**src/rtl/alu_op_sequencer_if.sv**
```systemverilog
// Bus/strobe bundle between the control sequencer and the datapath.
interface alu_op_sequencer_if #(
  parameter int unsigned REG_COUNT = 16
);
  logic                 Start;
  logic                 Mem_ready;
  logic [31:0]          IR;
  logic                 PCout, MARin, IncPC, Read, MDRin, MDRout, IRin, Yin, PCin;
  logic                 ZLowIn, ZHighIn, Zlowout, ZHighout, HIin, LOin;
  logic [REG_COUNT-1:0] Rout;
  logic [REG_COUNT-1:0] Rin;
  logic [4:0]           ALU_op;
  logic                 Busy, Done, Illegal, Fault;

  // Sequencer side
  modport master (
    input  Start, Mem_ready, IR,
    output PCout, MARin, IncPC, Read, MDRin, MDRout, IRin, Yin, PCin,
    output ZLowIn, ZHighIn, Zlowout, ZHighout, HIin, LOin,
    output Rout, Rin, ALU_op, Busy, Done, Illegal, Fault
  );

  // Datapath / requester side
  modport slave (
    output Start, Mem_ready, IR,
    input  PCout, MARin, IncPC, Read, MDRin, MDRout, IRin, Yin, PCin,
    input  ZLowIn, ZHighIn, Zlowout, ZHighout, HIin, LOin,
    input  Rout, Rin, ALU_op, Busy, Done, Illegal, Fault
  );
endinterface

```
**src/rtl/alu_op_sequencer.sv**
```systemverilog
// Hardwired fetch/execute control sequencer for the bus datapath: fetches one
// instruction, then runs a register-register ALU op with optional HI/LO writeback.
module alu_op_sequencer #(
  parameter int unsigned REG_COUNT   = 16,
  parameter int unsigned WAIT_MAX    = 15,
  parameter logic [31:0] ALU_MASK    = 32'h0001_FFF8,
  parameter logic [31:0] MULDIV_MASK = 32'h0000_C000
) (
  input  logic               Clock,
  input  logic               Clear,
  alu_op_sequencer_if.master bus
);

  localparam int unsigned CW     = $clog2(WAIT_MAX + 2);
  localparam logic [15:0] REG_OK = (REG_COUNT >= 16) ? 16'hFFFF
                                 : 16'((32'd1 << REG_COUNT) - 32'd1);

  typedef enum logic [3:0] {IDLE, T0, T1, TW, T2, T3, T4, T5, T6} state_t;

  typedef struct packed {
    logic PCout, MARin, IncPC, Read, MDRin, MDRout, IRin, Yin, PCin;
    logic ZLowIn, ZHighIn, Zlowout, ZHighout, HIin, LOin;
    logic [REG_COUNT-1:0] Rout;
    logic [REG_COUNT-1:0] Rin;
    logic [4:0] ALU_op;
    logic Busy, Done, Illegal;
  } outs_t;

  state_t        state, nstate;
  logic [CW-1:0] wait_cnt, nwait_cnt;
  logic [4:0]    op_q, op_n;
  logic [3:0]    ra_q, rb_q, rc_q, ra_n, rb_n, rc_n;
  outs_t         out_q, out_n;
  logic          fault_n;

  function automatic logic [REG_COUNT-1:0] onehot(input logic [3:0] idx);
    logic [REG_COUNT-1:0] v;
    for (int unsigned i = 0; i < REG_COUNT; i++) v[i] = (32'(idx) == i);
    return v;
  endfunction

  function automatic logic is_illegal(input logic [4:0] op, input logic [3:0] ra,
                                      input logic [3:0] rb, input logic [3:0] rc);
    return !ALU_MASK[op] || !REG_OK[rb] || !REG_OK[rc] ||
           (!MULDIV_MASK[op] && !REG_OK[ra]);
  endfunction

  // Next state, wait counter, field latching and the timeout fault.
  always_comb begin
    nstate    = state;
    nwait_cnt = wait_cnt;
    op_n      = op_q;
    ra_n      = ra_q;
    rb_n      = rb_q;
    rc_n      = rc_q;
    fault_n   = 1'b0;
    case (state)
      IDLE: if (bus.Start) nstate = T0;
      T0:   nstate = T1;
      T1: begin
        nstate    = TW;
        nwait_cnt = '0;
      end
      TW: begin
        if (bus.Mem_ready) begin
          nstate    = T2;
          nwait_cnt = '0;
        end else if (wait_cnt == CW'(WAIT_MAX)) begin
          fault_n   = 1'b1;
          nstate    = IDLE;
          nwait_cnt = '0;
        end else begin
          nwait_cnt = wait_cnt + CW'(1);
        end
      end
      T2: begin
        nstate = T3;
        op_n   = bus.IR[31:27];
        ra_n   = bus.IR[26:23];
        rb_n   = bus.IR[22:19];
        rc_n   = bus.IR[18:15];
      end
      T3:      nstate = is_illegal(op_q, ra_q, rb_q, rc_q) ? IDLE : T4;
      T4:      nstate = T5;
      T5:      nstate = MULDIV_MASK[op_q] ? T6 : (bus.Start ? T0 : IDLE);
      T6:      nstate = bus.Start ? T0 : IDLE;
      default: nstate = IDLE;
    endcase
  end

  // Outputs are decoded for the state being entered so they register with it.
  always_comb begin
    out_n      = '0;
    out_n.Busy = (nstate != IDLE);
    case (nstate)
      T0: begin
        out_n.PCout  = 1'b1;
        out_n.MARin  = 1'b1;
        out_n.IncPC  = 1'b1;
        out_n.ZLowIn = 1'b1;
      end
      T1: begin
        out_n.Zlowout = 1'b1;
        out_n.PCin    = 1'b1;
      end
      TW: begin
        out_n.Read  = 1'b1;
        out_n.MDRin = 1'b1;
      end
      T2: begin
        out_n.MDRout = 1'b1;
        out_n.IRin   = 1'b1;
      end
      T3: begin
        if (is_illegal(op_n, ra_n, rb_n, rc_n)) begin
          out_n.Illegal = 1'b1;
        end else begin
          out_n.Rout = onehot(rb_n);
          out_n.Yin  = 1'b1;
        end
      end
      T4: begin
        out_n.Rout    = onehot(rc_n);
        out_n.ALU_op  = op_n;
        out_n.ZLowIn  = 1'b1;
        out_n.ZHighIn = MULDIV_MASK[op_n];
      end
      T5: begin
        out_n.Zlowout = 1'b1;
        if (MULDIV_MASK[op_n]) begin
          out_n.LOin = 1'b1;
        end else begin
          out_n.Rin  = onehot(ra_n);
          out_n.Done = 1'b1;
        end
      end
      T6: begin
        out_n.ZHighout = 1'b1;
        out_n.HIin     = 1'b1;
        out_n.Done     = 1'b1;
      end
      default: ;
    endcase
  end

  // State, counter, latched fields and registered outputs; Clear dominates.
  always_ff @(posedge Clock) begin
    if (!Clear) begin
      state    <= IDLE;
      wait_cnt <= '0;
      op_q     <= '0;
      ra_q     <= '0;
      rb_q     <= '0;
      rc_q     <= '0;
      out_q    <= '0;
    end else begin
      state    <= nstate;
      wait_cnt <= nwait_cnt;
      op_q     <= op_n;
      ra_q     <= ra_n;
      rb_q     <= rb_n;
      rc_q     <= rc_n;
      out_q    <= out_n;
    end
  end

  assign bus.PCout    = out_q.PCout;
  assign bus.MARin    = out_q.MARin;
  assign bus.IncPC    = out_q.IncPC;
  assign bus.Read     = out_q.Read;
  assign bus.MDRin    = out_q.MDRin;
  assign bus.MDRout   = out_q.MDRout;
  assign bus.IRin     = out_q.IRin;
  assign bus.Yin      = out_q.Yin;
  assign bus.PCin     = out_q.PCin;
  assign bus.ZLowIn   = out_q.ZLowIn;
  assign bus.ZHighIn  = out_q.ZHighIn;
  assign bus.Zlowout  = out_q.Zlowout;
  assign bus.ZHighout = out_q.ZHighout;
  assign bus.HIin     = out_q.HIin;
  assign bus.LOin     = out_q.LOin;
  assign bus.Rout     = out_q.Rout;
  assign bus.Rin      = out_q.Rin;
  assign bus.ALU_op   = out_q.ALU_op;
  assign bus.Busy     = out_q.Busy;
  assign bus.Done     = out_q.Done;
  assign bus.Illegal  = out_q.Illegal;
  // Timeout is flagged in the very wait cycle that exhausts the budget.
  assign bus.Fault    = fault_n;

endmodule

```
**src/flat_wrapper.sv**
```systemverilog
// flat-port wrapper written by rule: the top's interface ports become plain ports
module alu_op_sequencer_flat 
#(
  parameter int unsigned REG_COUNT   = 16,
  parameter int unsigned WAIT_MAX    = 15,
  parameter logic [31:0] ALU_MASK    = 32'h0001_FFF8,
  parameter logic [31:0] MULDIV_MASK = 32'h0000_C000
)
  (Clock, Clear, bus_Start, bus_Mem_ready, bus_IR, bus_PCout, bus_MARin, bus_IncPC, bus_Read, bus_MDRin, bus_MDRout, bus_IRin, bus_Yin, bus_PCin, bus_ZLowIn, bus_ZHighIn, bus_Zlowout, bus_ZHighout, bus_HIin, bus_LOin, bus_Rout, bus_Rin, bus_ALU_op, bus_Busy, bus_Done, bus_Illegal, bus_Fault);
  alu_op_sequencer_if #(.REG_COUNT(REG_COUNT)) bus_i ();
  input  logic Clock;
  input  logic Clear;
  input wire logic [$bits(bus_i.Start)-1:0] bus_Start;
  input wire logic [$bits(bus_i.Mem_ready)-1:0] bus_Mem_ready;
  input wire logic [$bits(bus_i.IR)-1:0] bus_IR;
  output wire logic [$bits(bus_i.PCout)-1:0] bus_PCout;
  output wire logic [$bits(bus_i.MARin)-1:0] bus_MARin;
  output wire logic [$bits(bus_i.IncPC)-1:0] bus_IncPC;
  output wire logic [$bits(bus_i.Read)-1:0] bus_Read;
  output wire logic [$bits(bus_i.MDRin)-1:0] bus_MDRin;
  output wire logic [$bits(bus_i.MDRout)-1:0] bus_MDRout;
  output wire logic [$bits(bus_i.IRin)-1:0] bus_IRin;
  output wire logic [$bits(bus_i.Yin)-1:0] bus_Yin;
  output wire logic [$bits(bus_i.PCin)-1:0] bus_PCin;
  output wire logic [$bits(bus_i.ZLowIn)-1:0] bus_ZLowIn;
  output wire logic [$bits(bus_i.ZHighIn)-1:0] bus_ZHighIn;
  output wire logic [$bits(bus_i.Zlowout)-1:0] bus_Zlowout;
  output wire logic [$bits(bus_i.ZHighout)-1:0] bus_ZHighout;
  output wire logic [$bits(bus_i.HIin)-1:0] bus_HIin;
  output wire logic [$bits(bus_i.LOin)-1:0] bus_LOin;
  output wire logic [$bits(bus_i.Rout)-1:0] bus_Rout;
  output wire logic [$bits(bus_i.Rin)-1:0] bus_Rin;
  output wire logic [$bits(bus_i.ALU_op)-1:0] bus_ALU_op;
  output wire logic [$bits(bus_i.Busy)-1:0] bus_Busy;
  output wire logic [$bits(bus_i.Done)-1:0] bus_Done;
  output wire logic [$bits(bus_i.Illegal)-1:0] bus_Illegal;
  output wire logic [$bits(bus_i.Fault)-1:0] bus_Fault;
  assign bus_i.Start = bus_Start;
  assign bus_i.Mem_ready = bus_Mem_ready;
  assign bus_i.IR = bus_IR;
  assign bus_PCout = bus_i.PCout;
  assign bus_MARin = bus_i.MARin;
  assign bus_IncPC = bus_i.IncPC;
  assign bus_Read = bus_i.Read;
  assign bus_MDRin = bus_i.MDRin;
  assign bus_MDRout = bus_i.MDRout;
  assign bus_IRin = bus_i.IRin;
  assign bus_Yin = bus_i.Yin;
  assign bus_PCin = bus_i.PCin;
  assign bus_ZLowIn = bus_i.ZLowIn;
  assign bus_ZHighIn = bus_i.ZHighIn;
  assign bus_Zlowout = bus_i.Zlowout;
  assign bus_ZHighout = bus_i.ZHighout;
  assign bus_HIin = bus_i.HIin;
  assign bus_LOin = bus_i.LOin;
  assign bus_Rout = bus_i.Rout;
  assign bus_Rin = bus_i.Rin;
  assign bus_ALU_op = bus_i.ALU_op;
  assign bus_Busy = bus_i.Busy;
  assign bus_Done = bus_i.Done;
  assign bus_Illegal = bus_i.Illegal;
  assign bus_Fault = bus_i.Fault;
  alu_op_sequencer #(.REG_COUNT(REG_COUNT), .WAIT_MAX(WAIT_MAX), .ALU_MASK(ALU_MASK), .MULDIV_MASK(MULDIV_MASK)) u_core (.Clock(Clock), .Clear(Clear), .bus(bus_i));
endmodule
```
**config.mk**
```make
export PLATFORM = asap7
export DESIGN_NAME = alu_op_sequencer_flat
export DESIGN_NICKNAME = d
export VERILOG_FILES = /design/src/rtl/alu_op_sequencer_if.sv /design/src/rtl/alu_op_sequencer.sv /design/src/flat_wrapper.sv
export SDC_FILE = /design/constraint.sdc
export NUM_CORES = 1
export LEC_CHECK = 0
export CORE_AREA = 0.5 0.5 9.7 9.9
export CORNER = BC
export DETAILED_ROUTE_END_ITERATION = 8
export DIE_AREA = 0 0 10.2 10.4
export DONT_BUFFER_PORTS = 1
export GPL_TIMING_DRIVEN = 0
export MAX_ROUTING_LAYER = M5
export PLACE_DENSITY = 0.75
export SLEW_MARGIN = 0
export SYNTH_ARGS = -nofsm -noshare
export SYNTH_HDL_FRONTEND = slang
export SYNTH_SLANG_ARGS = --single-unit
```
**constraint.sdc**
```tcl
# times in ps, capacitances in fF
create_clock -name Clock -period 620 [get_ports Clock]
set_clock_uncertainty 15 [all_clocks]
set_input_delay 62 -clock Clock [delete_from_list [all_inputs] [get_ports Clock]]
set_output_delay 62 -clock Clock [all_outputs]
set_load 10 [all_outputs]
```
==> flow_summary.rst, run 1 <==
.. list-table::
   :header-rows: 1

   * - Metric
     - Value
   * - Post-synth cell types
     - 35
   * - Total of fill cells in the finished design
     - 451
   * - Buf+Inv Stages, Crit Path
     - 2
   * - Switching component of the power
     - between 100 and 150 uW
   * - Kind of cell with the highest combined delay on the critical path
     - simple AND/OR/NAND/NOR gates
   * - Post-Route Setup TNS
     - 0 ps
   * - DRT Pass-1 Iters
     - 4
   * - Gate count after technology mapping
     - 388
   * - Min-Delay Path Depth
     - 1
   * - Number of top-level pins
     - 92
   * - Final core area utilization
     - 0.639
   * - CP most frequent cell
     - BUFx2
   * - Area growth from synthesis to final layout
     - 9.74%
   * - Cell type contributing the most total cell area after synthesis
     - DFFHQNx1
   * - First-pass GRT wire length
     - 1360 um
   * - Yosys warns
     - 1
   * - Final worst path period share
     - 0.512
   * - Placeable core region
     - around 84 um^2
   * - H-tree depth reported by CTS
     - 3
   * - Avg Synthesized Cell Area
     - 0.126 um^2
   * - Share of final-layout standard cells stronger than drive strength 1
     - 0.291
   * - Headroom to the max-slew limit
     - 0.774
   * - TritonCTS clock tree
     - built
   * - Clock buffer depth
     - 2
   * - Total GRT Usage
     - 0.133
   * - Post-CTS Repair Setup Buffers
     - 0
   * - Post-Syn Nets
     - 424
   * - Hold path startpoint
     - bus_IR[23]
   * - Via Count
     - 3301
   * - Count of endpoints failing setup in the final report
     - 0
   * - HPWL Detailed
     - 651 um
   * - Vertical die dimension
     - 10.4 um
   * - Mean routed wirelength per cell
     - between 1.5 and 2 um
   * - Cell chosen for the clock root
     - BUFx2
   * - Skew-Pair Late Insertion Delay
     - 49 ps
   * - Final antenna diode count
     - 0
   * - Fraction of post-synthesis cell area in the top cell type by area
     - 0.448
   * - Die outline area
     - 106 um^2
   * - Actual slew at the worst max-slew pin
     - 72.2 ps
   * - Data required time at the worst endpoint
     - 543 ps
   * - Switching share of power
     - 0.244
   * - Critical path cell sequence
     - BUFx2 -> BUFx2 -> AND4x1 -> AND3x1
   * - Ranking of synthesized cells by area
     - DFFHQNx1 (45%), AND2x2 (7.9%), INVx1 (6.5%)
   * - FF+latch count, synth
     - 75
   * - Crit Path Max Fanout
     - 10
   * - CTS clock-pin slew for the worst setup and hold paths
     - 29 ps
   * - Clock sink total
     - 75
   * - Count of final max-slew check failures
     - 0
   * - Worst-case hold path end point
     - u_core.ra_q[0]$_SDFF_PN0_
   * - Kind of end point of the critical path
     - output port
   * - Post-CTS sizing
     - 0
   * - Critical path startpoint category
     - flop
   * - Destination of the worst register-to-register timing path
     - u_core.bus.Rout[3]$_SDFF_PN0_
   * - Mean number of vias per cell
     - 6.96
   * - Pre-CTS WS
     - 361 ps
   * - Reg-to-reg critical path startpoint
     - u_core.state[3]$_SDFF_PN0_
   * - Setup repair after global routing missed its margin
     - false
   * - Hold buffer count at cts
     - 1
   * - CTS Buf Count
     - 9
   * - Via count of the first global-routing pass
     - 3017
   * - Total power consumption of the routed design
     - 411 uW
   * - Number of cells on the worst reg-to-reg path
     - 7
   * - Buffers on Ports
     - 0
   * - Number of hold violations in the final report
     - 0
   * - Clock power frac
     - 0.434
   * - Combinational cell fraction of total power
     - 0.106
   * - Number of maximum-capacitance violations
     - 0
   * - Weighted congestion at the end of routability-driven global placement
     - 0.617
   * - Status
     - completed
   * - Minimum setup slack in the final design
     - around 300 ps
   * - Setup CP Type
     - reg2out
   * - Peak Freq
     - about 3100 MHz
   * - Pin count of the biggest net entering global routing
     - 14
   * - Total number of nets in the final design
     - 437
   * - Starting Density
     - 0.583
   * - Post-synthesis instance area
     - 48.8 um^2
   * - Largest stage delay on the critical path
     - 57 ps
   * - Time the worst path needs with I/O delays and setup
     - 317 ps
   * - Wirelength, routed
     - 866 um
   * - Sequential group share of total power
     - 0.460
   * - Total internal power
     - a little over 300 uW
   * - CP max stage cell
     - DFFHQNx1
   * - Worst EP arrival
     - 240 ps
   * - Type of the worst min-delay path
     - in2reg
   * - Reg2Reg Setup Slack
     - 364 ps
   * - Pwr/cell area
     - 7670 nW/um^2
   * - Static Leak
     - ~0.035 uW
   * - Largest voltage drop on the vdd net
     - 2.28 mV
   * - Number of violations reported at the end of detailed-routing iteration 0
     - 63
   * - Post-synthesis sequential area ratio
     - 0.448
   * - Final routed DRC violation total
     - 0
   * - Final antenna-violating net count
     - 0
   * - FP Rows
     - 34
   * - Die X
     - 10.2 um
   * - Total gr overflow
     - 0
-- registers in the layout (all words and copies together), names as in the netlist, 2 cells and up, named ones only --
name,cells
u_core.bus.Rin,16
u_core.ra_q,4
u_core.wait_cnt,5
u_core.op_q,5
u_core.rb_q,2
u_core.bus.ALU_op,5
u_core.bus.Rout,16
u_core.rc_q,4
u_core.state,4
-- layout make-up --
cell class,count,area [um^2],area share
Timing Repair Buffer,2,0.146,0.00272
Tap cell,68,1.98,0.0370
Inverter,75,3.32,0.0621
Clock buffer,15,2.51,0.0468
Multi-Input combinational cell,214,21.5,0.401
Buffer,24,2.13,0.0397
Sequential cell,75,21.9,0.408
Clock inverter,1,0.117,0.00218
-- power by group through the flow --
| stage | logic (uW) | clock network, uW | registers [uW] |
|---|---|---|---|
| 2_1_floorplan | 39.8 | 0 | 196 |
| 3_3_place_gp | 42.8 | 0 | 196 |
| 3_5_place_dp | 43.0 | 0 | 197 |
| 4_1_cts | 43.2 | 179 | 189 |
| 5_1_grt | 44.9 | 184 | 189 |
| 6_report | 43.6 | 178 | 189 |
-- cells by family (layout without fill, tap and decap cells) --
family / after synthesis / after routing / share of synthesized area
and+or+nand+nor: 142 / 142 / 0.267
buffers and inverters: 99 / 117 / 0.112
DFF: 75 / 75 / 0.448
AOI/OAI and AO/OA: 71 / 71 / 0.170
xor gates and xnor gates: 1 / 1 / 0.00329
-- how the worst max path moves through the flow --
stage / startpoint / to / slack [ps] / depth (start not counted)
finish: u_core.state[3]$_SDFF_PN0_ / bus_Fault / 303 / 4
global placement: u_core.state[3]$_SDFF_PN0_ / bus_Fault / 361 / 4
global route: u_core.state[3]$_SDFF_PN0_ / bus_Fault / 295 / 4
CTS: u_core.state[3]$_SDFF_PN0_ / bus_Fault / 305 / 4
floorplan: u_core.state[3]$_SDFF_PN0_ / bus_Fault / 373 / 4
detailed placement: u_core.state[3]$_SDFF_PN0_ / bus_Fault / 361 / 4
-- routing by layer --
layer  part of all wire  wire length [um]  vias up  GRT usage
M7                    0                 0        -          -
M6                    0                 0        0          -
M5                0.042                36        0     0.0376
M4                 0.13               111       48     0.0465
M3                 0.48               412      253      0.198
M2                 0.35               305     1677      0.222
M1                    -                 -     1323          -
-- layout by cell type, fill, tap and decap left out, types with 8 or more instances in the layout --
cell type,synthesis,layout
OR2x2,8,8
INVx1,73,73
OA21x2,8,8
AO21x1,15,15
BUFx2,18,30
AND3x1,36,36
AO32x1,15,15
NAND2x1,11,11
AND2x2,44,44
NOR2x1,10,10
DFFHQNx1,75,75
AOI21x1,9,9
AND4x1,14,14
-- metrics by stage --
step | cells | hold slack, ps | cell area, um^2
CTS | 473 | 0.0303 | 53.5
detailed placement | 456 | 32.7 | 50.8
global placement | 456 | 32.5 | 50.8
finish | 474 | 5.79 | 53.6
global route | 474 | 2.77 | 53.6
floorplan | 388 | 31.2 | 48.8
-- worst register-to-register path, stage delays in order, from the launching register on --
cell      delay (ps)
DFFHQNx1          57
INVx3             27
OR3x1             35
BUFx6f            19
BUFx3             23
NAND2x1           17
AND4x1            32
AO32x1            23
-- cell usage after synthesis, drive strengths merged --
cell type / instances
INV: 75
OA211: 7
OR4: 6
AOI22: 1
AOI211: 1
OR2: 8
AND4: 14
AND3: 36
NAND2: 12
OA21: 8
OA31: 2
OR3: 3
DFFHQN: 75
AO221: 1
AO22: 4
AND2: 44
AO21: 15
NOR2: 10
OAI21: 5
OAI22: 1
AO31: 1
XOR2: 1
AO32: 15
AOI21: 9
OR5: 3
AND5: 6
AO33: 1
BUF: 24
(Power assumes the default switching activity.)
==> run 2, diff against run 1 <==
--- a/config.mk
+++ b/config.mk
@@ -5,10 +5,11 @@
 export SDC_FILE = /design/constraint.sdc
 export NUM_CORES = 1
 export LEC_CHECK = 0
-export CORE_AREA = 0.5 0.5 9.7 9.9
+export ABC_AREA = 1
+export CORE_AREA = 0.5 0.5 10.2 10.4
 export CORNER = BC
 export DETAILED_ROUTE_END_ITERATION = 8
-export DIE_AREA = 0 0 10.2 10.4
+export DIE_AREA = 0 0 10.7 10.9
 export DONT_BUFFER_PORTS = 1
 export GPL_TIMING_DRIVEN = 0
 export MAX_ROUTING_LAYER = M5
==> constraint.sdc (replaced) <==
# times in ps, capacitances in fF
create_clock -name Clock -period 290 [get_ports Clock]
set_clock_uncertainty 15 [all_clocks]
set_input_delay 29 -clock Clock [delete_from_list [all_inputs] [get_ports Clock]]
set_output_delay 29 -clock Clock [all_outputs]
set_load 10 [all_outputs]
==> flow_summary.rst, run 2 <==
.. list-table::
   :header-rows: 1

   * - Metric
     - Value
   * - Status
     - completed
   * - Die outline area
     - 117 um^2 (+9.9%)
   * - Post-synthesis instance area
     - 51.8 um^2 (+6.2%)
   * - Worst EP arrival
     - 297 ps (+56 ps)
   * - Share of final-layout standard cells stronger than drive strength 1
     - 0.217 (-0.0733)
   * - Starting Density
     - 0.555 (-0.0277)
   * - Setup repair after global routing missed its margin
     - false
   * - Setup CP Type
     - reg2reg
   * - Static Leak
     - 0.0348 uW (about the same)
   * - Placeable core region
     - 93.4 um^2 (+12%)
   * - Crit Path Max Fanout
     - 10 (unchanged)
   * - Via Count
     - 3241 (-1.8%)
   * - Mean routed wirelength per cell
     - 1.47 um (-19%)
   * - Clock sink total
     - 75 (unchanged)
   * - Critical path cell sequence
     - INVx4 -> NOR2x2 -> NAND2x2 -> BUFx6f -> NOR2x1 -> BUFx2 -> AOI21x1 -> INVx1 -> OAI21x1 -> AOI21x1 -> NAND2x1 -> AOI21x1
   * - CTS Buf Count
     - 9 (unchanged)
   * - Clock buffer depth
     - 2 (unchanged)
   * - Cell type contributing the most total cell area after synthesis
     - DFFHQNx1
   * - Compound-Gate Fraction of Synth Area
     - 0.126 (-0.0440)
   * - Number of hold violations in the final report
     - 0 (unchanged)
   * - Top post-synthesis cells by count
     - INVx1 (89), DFFHQNx1 (75), NAND2x1 (54)
   * - Pwr/cell area
     - 15200 nW/um^2 (+98%)
   * - Final worst path period share
     - 0.955
   * - FF+latch count, synth
     - 75 (unchanged)
   * - HPWL Detailed
     - 620 um (-4.8%)
   * - Post-synthesis adder-cell area fraction
     - 0 (unchanged)
   * - Async set-or-reset flop fraction in the synthesized netlist
     - 0 (unchanged)
   * - First-pass GRT wire length
     - 1360 um (-0.44%)
   * - Post-Route Setup TNS
     - 0 ps (unchanged)
   * - Sequential group share of total power
     - 0.456 (-0.004)
   * - Count of final max-slew check failures
     - 0 (unchanged)
   * - Total length of routed M3 wires
     - 388 um (-5.8%)
   * - Largest voltage drop on the vdd net
     - 5.56 mV (+140%)
   * - Wirelength, routed
     - 805 um (-7.0%)
   * - Critical path startpoint category
     - flop
   * - Leading cell types in the layout, fill and taps excluded
     - INVx1 (89), DFFHQNx1 (74), BUFx2 (62), NAND2x1 (54), NOR2x1 (51)
   * - Total number of nets in the final design
     - 505 (+16%)
   * - Most common cell after layout, fill and taps aside
     - INVx1
   * - CP max stage cell
     - DFFHQNx2
   * - Commonest register cell after synthesis
     - DFFHQNx1
   * - Share of synthesized cell area in and, or, nand and nor gates
     - 0.343 (+0.0758)
   * - Pin count of the biggest net entering global routing
     - 13 (-1)
   * - Via count of the first global-routing pass
     - 3162 (+4.8%)
   * - Switching component of the power
     - 244 uW (+140%)
   * - Area post-placement
     - 53.9 um^2 (+6.2%)
   * - Actual slew at the worst max-slew pin
     - 72.3 ps (+0.103 ps)
   * - Area growth from synthesis to final layout
     - 14.1%
   * - Time the worst path needs with I/O delays and setup
     - approximately 280 ps
   * - Count of endpoints failing setup in the final report
     - 0 (unchanged)
   * - Number of maximum-capacitance violations
     - 0 (unchanged)
   * - Ranking of synthesized cells by area
     - DFFHQNx1 (42%), NAND2x1 (9.1%), NOR2x1 (8.6%)
   * - Skew-Pair Late Insertion Delay
     - 47 ps (about the same)
   * - H-tree depth reported by CTS
     - 3 (unchanged)
   * - Total internal power
     - 655 uW (+110%)
   * - Die X
     - 10.7 um (+4.9%)
   * - Combinational cell fraction of total power
     - 0.158 (+0.052)
   * - CP most frequent cell
     - AOI21x1
   * - Total of fill cells in the finished design
     - 516 (+14%)
   * - Crit. Startpoint
     - u_core.state[3]$_SDFF_PN0_
   * - Largest stage delay on the critical path
     - 55 ps (about the same)
   * - Kind of end point of the critical path
     - flop
   * - Post-synthesis sequential area ratio
     - 0.422 (-0.0262)
   * - Gate count after technology mapping
     - 419 (+8.0%)
   * - Number of top-level pins
     - 92 (unchanged)
   * - Final antenna-violating net count
     - 0 (unchanged)
   * - CTS clock-pin slew for the worst setup and hold paths
     - 28 ps (about the same)
   * - Yosys warns
     - 1 (unchanged)
   * - Headroom to the max-slew limit
     - 0.774 (about the same)
   * - Wire length the detailed router placed on M2
     - 312 um (+2.3%)
   * - M4 wire len
     - 64 um (-42%)
   * - Weighted congestion at the end of routability-driven global placement
     - 0.599 (-2.9%)
   * - Final antenna diode count
     - 0 (unchanged)
   * - Number of violations reported at the end of detailed-routing iteration 0
     - 63 (unchanged)
   * - Avg Synthesized Cell Area
     - 0.124 um^2 (-1.6%)
   * - FP Rows
     - 36 (+5.9%)
   * - Total gr overflow
     - 0 (unchanged)
   * - Switching share of power
     - 0.271 (+0.0266)
   * - DRT Pass-1 Iters
     - 3 (-1)
   * - Vertical die dimension
     - 10.9 um (+4.8%)
   * - TritonCTS clock tree
     - built
   * - Post-CTS Repair Setup Buffers
     - 0 (unchanged)
   * - Number of cells on the worst reg-to-reg path
     - 12 (+5)
   * - Share of the synthesized netlist area taken by xor and xnor gates
     - 0 (-0.00329)
   * - Reg-to-reg critical path startpoint
     - u_core.state[3]$_SDFF_PN0_
   * - Peak Freq
     - 3610 MHz
   * - Data required time at the worst endpoint
     - 310 ps (-233 ps)
   * - Type of the worst min-delay path
     - in2reg
   * - Mean number of vias per cell
     - 5.94 (-15%)
   * - Post-synth cell types
     - 24 (-31%)
   * - Clock power frac
     - 0.386 (-0.048)
   * - Cell chosen for the clock root
     - BUFx2
   * - Buffers on Ports
     - 0 (unchanged)
   * - Most repeated cell in the gate-level netlist after synthesis
     - INVx1
   * - Final routed DRC violation total
     - 0 (unchanged)
   * - Final Cell Area
     - 59.2 um^2 (+10%)
   * - Critical path destination
     - u_core.bus.Rout[6]$_SDFF_PN0_
   * - Reg2Reg Setup Slack
     - 13 ps (-351 ps)
   * - Fraction of post-synthesis cell area in the top cell type by area
     - 0.422 (-0.0262)
   * - Total GRT Usage
     - 0.119 (-0.0143)
   * - Combinational family with the most area after synthesis
     - simple AND/OR/NAND/NOR gates
   * - Destination of the worst register-to-register timing path
     - u_core.bus.Rout[6]$_SDFF_PN0_
   * - Post-Syn Nets
     - 455 (+7.3%)
==> run 2: cell type report <==
type | instances | area (um^2) | share of cell area
multi-input cells | 236 | 24.3 | 0.411
well taps | 72 | 2.10 | 0.0355
repair buffers | 39 | 2.84 | 0.0480
inverters | 90 | 3.98 | 0.0673
clock buffers | 16 | 2.38 | 0.0402
plain buffers | 18 | 1.69 | 0.0286
flip-flops and latches | 75 | 21.9 | 0.370
==> run 2: timing repair <==
action | in CTS | in global routing
endpoints found under the hold margin | 46 | 2
hold buffers | 37 | 2
resized for setup | 0 | 1
endpoints found under the setup margin | 0 | 10
==> run 2: kinds of logic after synthesis <==
family,after synthesis
buf+inv,108
flops,75
simple gates,176
compound gates,60
==> run 2: critical path, delay by kind of cell (launching register included) <==
kind,cells,cell delay [ps]
flip-flops,1,55
AND/OR/NAND/NOR,4,46
AO/OA/AOI/OAI,4,74
buffers and inverters,4,69
==> run 2: how the worst min path moves through the flow <==
stage | start | to | cells after the start
after floorplan | bus_IR[27] | u_core.op_q[0]$_SDFF_PN0_ | 2
after global placement | bus_IR[27] | u_core.op_q[0]$_SDFF_PN0_ | 2
after CTS | bus_IR[15] | u_core.rc_q[0]$_SDFF_PN0_ | 4
final | bus_IR[29] | u_core.op_q[2]$_SDFF_PN0_ | 5
after global routing | bus_IR[29] | u_core.op_q[2]$_SDFF_PN0_ | 5
after detailed placement | bus_IR[27] | u_core.op_q[0]$_SDFF_PN0_ | 2
==> run 2: metal layers <==
metal  GRT usage  vias to the layer above  part of all wire
M1             -                     1371                 -
M2         0.199                     1676              0.39
M3         0.180                      143              0.48
M4        0.0288                       51             0.080
M5        0.0396                        0             0.050
M6             -                        0                 0
M7             -                        -                 0
==> run 2: metrics by stage <==
step	hold WS, ps	worst slack, ps	cells	power, uW	utilization
after floorplan	21.6	34.5	419	547	-
after global placement	23.7	12.8	491	556	0.577
after detailed placement	23.7	11.9	491	556	0.577
after CTS	0.579	8.89	544	903	0.632
after global routing	0.345	3.58	546	921	0.633
final	2.96	13.0	546	899	0.633
==> run 2: power by group through the flow <==
| stage | registers (uW) | logic (uW) | clock network, uW |
|---|---|---|---|
| 2_1_floorplan | 425 | 122 | 0 |
| 3_3_place_gp | 426 | 130 | 0 |
| 3_5_place_dp | 426 | 131 | 0 |
| 4_1_cts | 410 | 142 | 351 |
| 5_1_grt | 411 | 147 | 363 |
| 6_report | 410 | 142 | 347 |
==> run 3, diff against run 2 <==
--- a/config.mk
+++ b/config.mk
@@ -6,14 +6,14 @@
 export NUM_CORES = 1
 export LEC_CHECK = 0
 export ABC_AREA = 1
-export CORE_AREA = 0.5 0.5 10.2 10.4
+export CORE_AREA = 1 1 11.3 11.5
 export CORNER = BC
 export DETAILED_ROUTE_END_ITERATION = 8
-export DIE_AREA = 0 0 10.7 10.9
+export DIE_AREA = 0 0 12.3 12.5
 export DONT_BUFFER_PORTS = 1
 export GPL_TIMING_DRIVEN = 0
 export MAX_ROUTING_LAYER = M5
-export PLACE_DENSITY = 0.75
+export PLACE_DENSITY = 0.68
 export SLEW_MARGIN = 0
 export SYNTH_ARGS = -nofsm -noshare
 export SYNTH_HDL_FRONTEND = slang
==> flow_summary.rst, run 3 (synthesis results as in run 2) <==
.. list-table::
   :header-rows: 1

   * - Metric
     - Value
   * - Mean routed wirelength per cell
     - 1.55 um (+5.0%)
   * - CTS clock-pin slew for the worst setup and hold paths
     - 32 ps (+4 ps)
   * - Die X
     - 12.3 um (+15%)
   * - Critical path cell sequence
     - INVx4 -> NOR2x2 -> NAND2x2 -> BUFx6f -> NOR2x1 -> BUFx2 -> AO21x1 -> INVx1 -> AND3x1 -> NAND2x1 -> AOI21x1
   * - Wirelength, routed
     - 856 um (+6.3%)
   * - Data required time at the worst endpoint
     - 313 ps (+3 ps)
   * - Actual slew at the worst max-slew pin
     - 73.1 ps (+0.760 ps)
   * - Clock buffer depth
     - 2 (unchanged)
   * - Die outline area
     - 154 um^2 (+32%)
   * - Kind of end point of the critical path
     - flop
   * - Status
     - completed
   * - M4 wire len
     - 64 um (unchanged)
   * - Total gr overflow
     - 0 (unchanged)
   * - Area post-placement
     - 54.1 um^2 (+0.22%)
   * - Number of violations reported at the end of detailed-routing iteration 0
     - 60 (-4.8%)
   * - Final Cell Area
     - 59.0 um^2 (-0.34%)
   * - Final routed DRC violation total
     - 0 (unchanged)
   * - Clock sink total
     - 75 (unchanged)
   * - Worst EP arrival
     - 302 ps (+5 ps)
   * - Type of the worst min-delay path
     - in2reg
   * - Total length of routed M3 wires
     - 400 um (+3.1%)
   * - Kind of cell with the highest combined delay on the critical path
     - simple AND/OR/NAND/NOR gates
   * - Placeable core region
     - 105 um^2 (+13%)
   * - Final worst path period share
     - 0.962 (+0.00682)
   * - Via count of the first global-routing pass
     - 3242 (+2.5%)
   * - Final antenna diode count
     - 0 (unchanged)
   * - H-tree depth reported by CTS
     - 3 (unchanged)
   * - Vertical die dimension
     - 12.5 um (+15%)
   * - Crit Path Max Fanout
     - 10 (unchanged)
   * - Time the worst path needs with I/O delays and setup
     - 279 ps (+1.98 ps)
   * - Total number of nets in the final design
     - 508 (+0.59%)
   * - Minimum setup slack in the final design
     - 11.0 ps (-1.98 ps)
   * - Via Count
     - 3213 (-0.86%)
   * - Number of maximum-capacitance violations
     - 0 (unchanged)
   * - Number of top-level pins
     - 92 (unchanged)
   * - Buf+Inv Stages, Crit Path
     - 4 (unchanged)
   * - Post-Route Setup TNS
     - 0 ps (unchanged)
   * - Starting Density
     - 0.493 (-0.0624)
   * - Largest voltage drop on the vdd net
     - 4.96 mV (-11%)
   * - CP max stage cell
     - DFFHQNx2
   * - Setup repair after global routing missed its margin
     - false
   * - Pin count of the biggest net entering global routing
     - 15 (+2)
   * - Leading cell types in the layout, fill and taps excluded
     - INVx1 (89), DFFHQNx1 (74), BUFx2 (62), NAND2x1 (54), NOR2x1 (51)
   * - Number of hold violations in the final report
     - 0 (unchanged)
   * - Weighted congestion at the end of routability-driven global placement
     - 0.557 (-7.0%)
   * - Skew-Pair Late Insertion Delay
     - 49 ps (+2 ps)
   * - Pwr/cell area
     - 14100 nW/um^2 (-7.0%)
   * - Setup CP Type
     - reg2reg
   * - Wire length the detailed router placed on M2
     - 345 um (+11%)
   * - DRT Pass-1 Iters
     - 2 (-1)
   * - Mean number of vias per cell
     - 5.81 (-2.1%)
   * - Share of final-layout standard cells stronger than drive strength 1
     - 0.222 (+0.00492)
   * - Count of endpoints failing setup in the final report
     - 0 (unchanged)
   * - Final core area utilization
     - 0.560 (-0.0732)
   * - Area growth from synthesis to final layout
     - 13.8%
   * - Largest stage delay on the critical path
     - 54 ps (about the same)
   * - TritonCTS clock tree
     - built
   * - First-pass GRT wire length
     - 1430 um (+5.6%)
   * - Topmost layer with routed signal wires
     - M5
   * - Reg2Reg Setup Slack
     - 11 ps (-2 ps)
   * - Critical path startpoint category
     - flop
   * - Cell chosen for the clock root
     - BUFx2
   * - Static Leak
     - 0.0345 uW (-0.83%)
   * - Headroom to the max-slew limit
     - 0.772 (-0.00238)
   * - Total GRT Usage
     - 0.0949 (-0.0238)
   * - Pre-CTS WS
     - 8.75 ps (-3.20 ps)
   * - Peak Freq
     - 3580 MHz (-0.71%)
   * - Count of final max-slew check failures
     - 0 (unchanged)
   * - CTS Buf Count
     - 9 (unchanged)
   * - Most common cell after layout, fill and taps aside
     - INVx1
   * - Final antenna-violating net count
     - 0 (unchanged)
   * - FP Rows
     - 38 (+5.6%)
   * - Total of fill cells in the finished design
     - 602 (+17%)
   * - Buffers on Ports
     - 0 (unchanged)
   * - HPWL Detailed
     - 666 um (+7.5%)
==> run 3: cell count changes in the layout (fill, tap and decap cells not counted), sizes merged <==
cell  change
INV       +5
BUF       -2
==> run 3: where the power goes <==
part / internal, uW / switching, uW
registers: 404 / 6.34
clock network: 126 / 156
logic: 40.7 / 101
total: 570 / 263
==> run 3: path summary, 6_finish.rpt <==
kind                                        start                              end  cells after the start
setup / recovery       u_core.state[3]$_SDFF_PN0_    u_core.bus.Rout[3]$_SDFF_PN0_                     11
hold / removal                          bus_Start       u_core.bus.Busy$_SDFF_PN0_                      6
setup reg to reg       u_core.state[3]$_SDFF_PN0_    u_core.bus.Rout[3]$_SDFF_PN0_                     11
hold reg to reg   u_core.wait_cnt[4]$_SDFFE_PN0P_  u_core.wait_cnt[4]$_SDFFE_PN0P_                      2
==> run 3: worst reg2reg max path, stage by stage, from the launching register on <==
cell	delay [ps]
DFFHQNx2	54
INVx4	19
NOR2x2	16
NAND2x2	16
BUFx6f	20
NOR2x1	9
BUFx2	13
AO21x1	27
INVx1	25
AND3x1	32
NAND2x1	11
AOI21x1	10
==> run 3: per-stage QoR <==
step | power, uW | hold WS [ps] | cells
floorplan | 547 | 21.6 | 419
global placement | 556 | 24.0 | 495
detailed placement | 557 | 24.5 | 495
CTS | 837 | 2.92 | 552
global route | 856 | 2.35 | 553
finish | 833 | 4.70 | 553
==> run 3: area by class of cell <==
cell class              instances  area [um^2]  area share
clock inverters                 5        0.496     0.00841
clock buffers                  11         1.33      0.0225
repair buffers                 42         3.08      0.0522
inverters                      90         3.98      0.0675
well taps                      76         2.22      0.0376
flip-flops and latches         75         21.9       0.371
multi-input cells             236         24.3       0.412
plain buffers                  18         1.69      0.0287
==> run 3: timing repair <==
item / 4_1_cts / 5_1_grt
endpoints found under the setup margin: 0 / 22
resized for setup: 0 / 1
endpoints found under the hold margin: 46 / 0
hold buffers: 41 / 0
setup buffers: 0 / 1
==> run 3: layer usage <==
layer  vias up  global-route usage
M1        1377                   -
M2        1653               0.160
M3         132               0.139
M4          51              0.0249
M5           0              0.0336
M6           0                   -
M7           -                   -
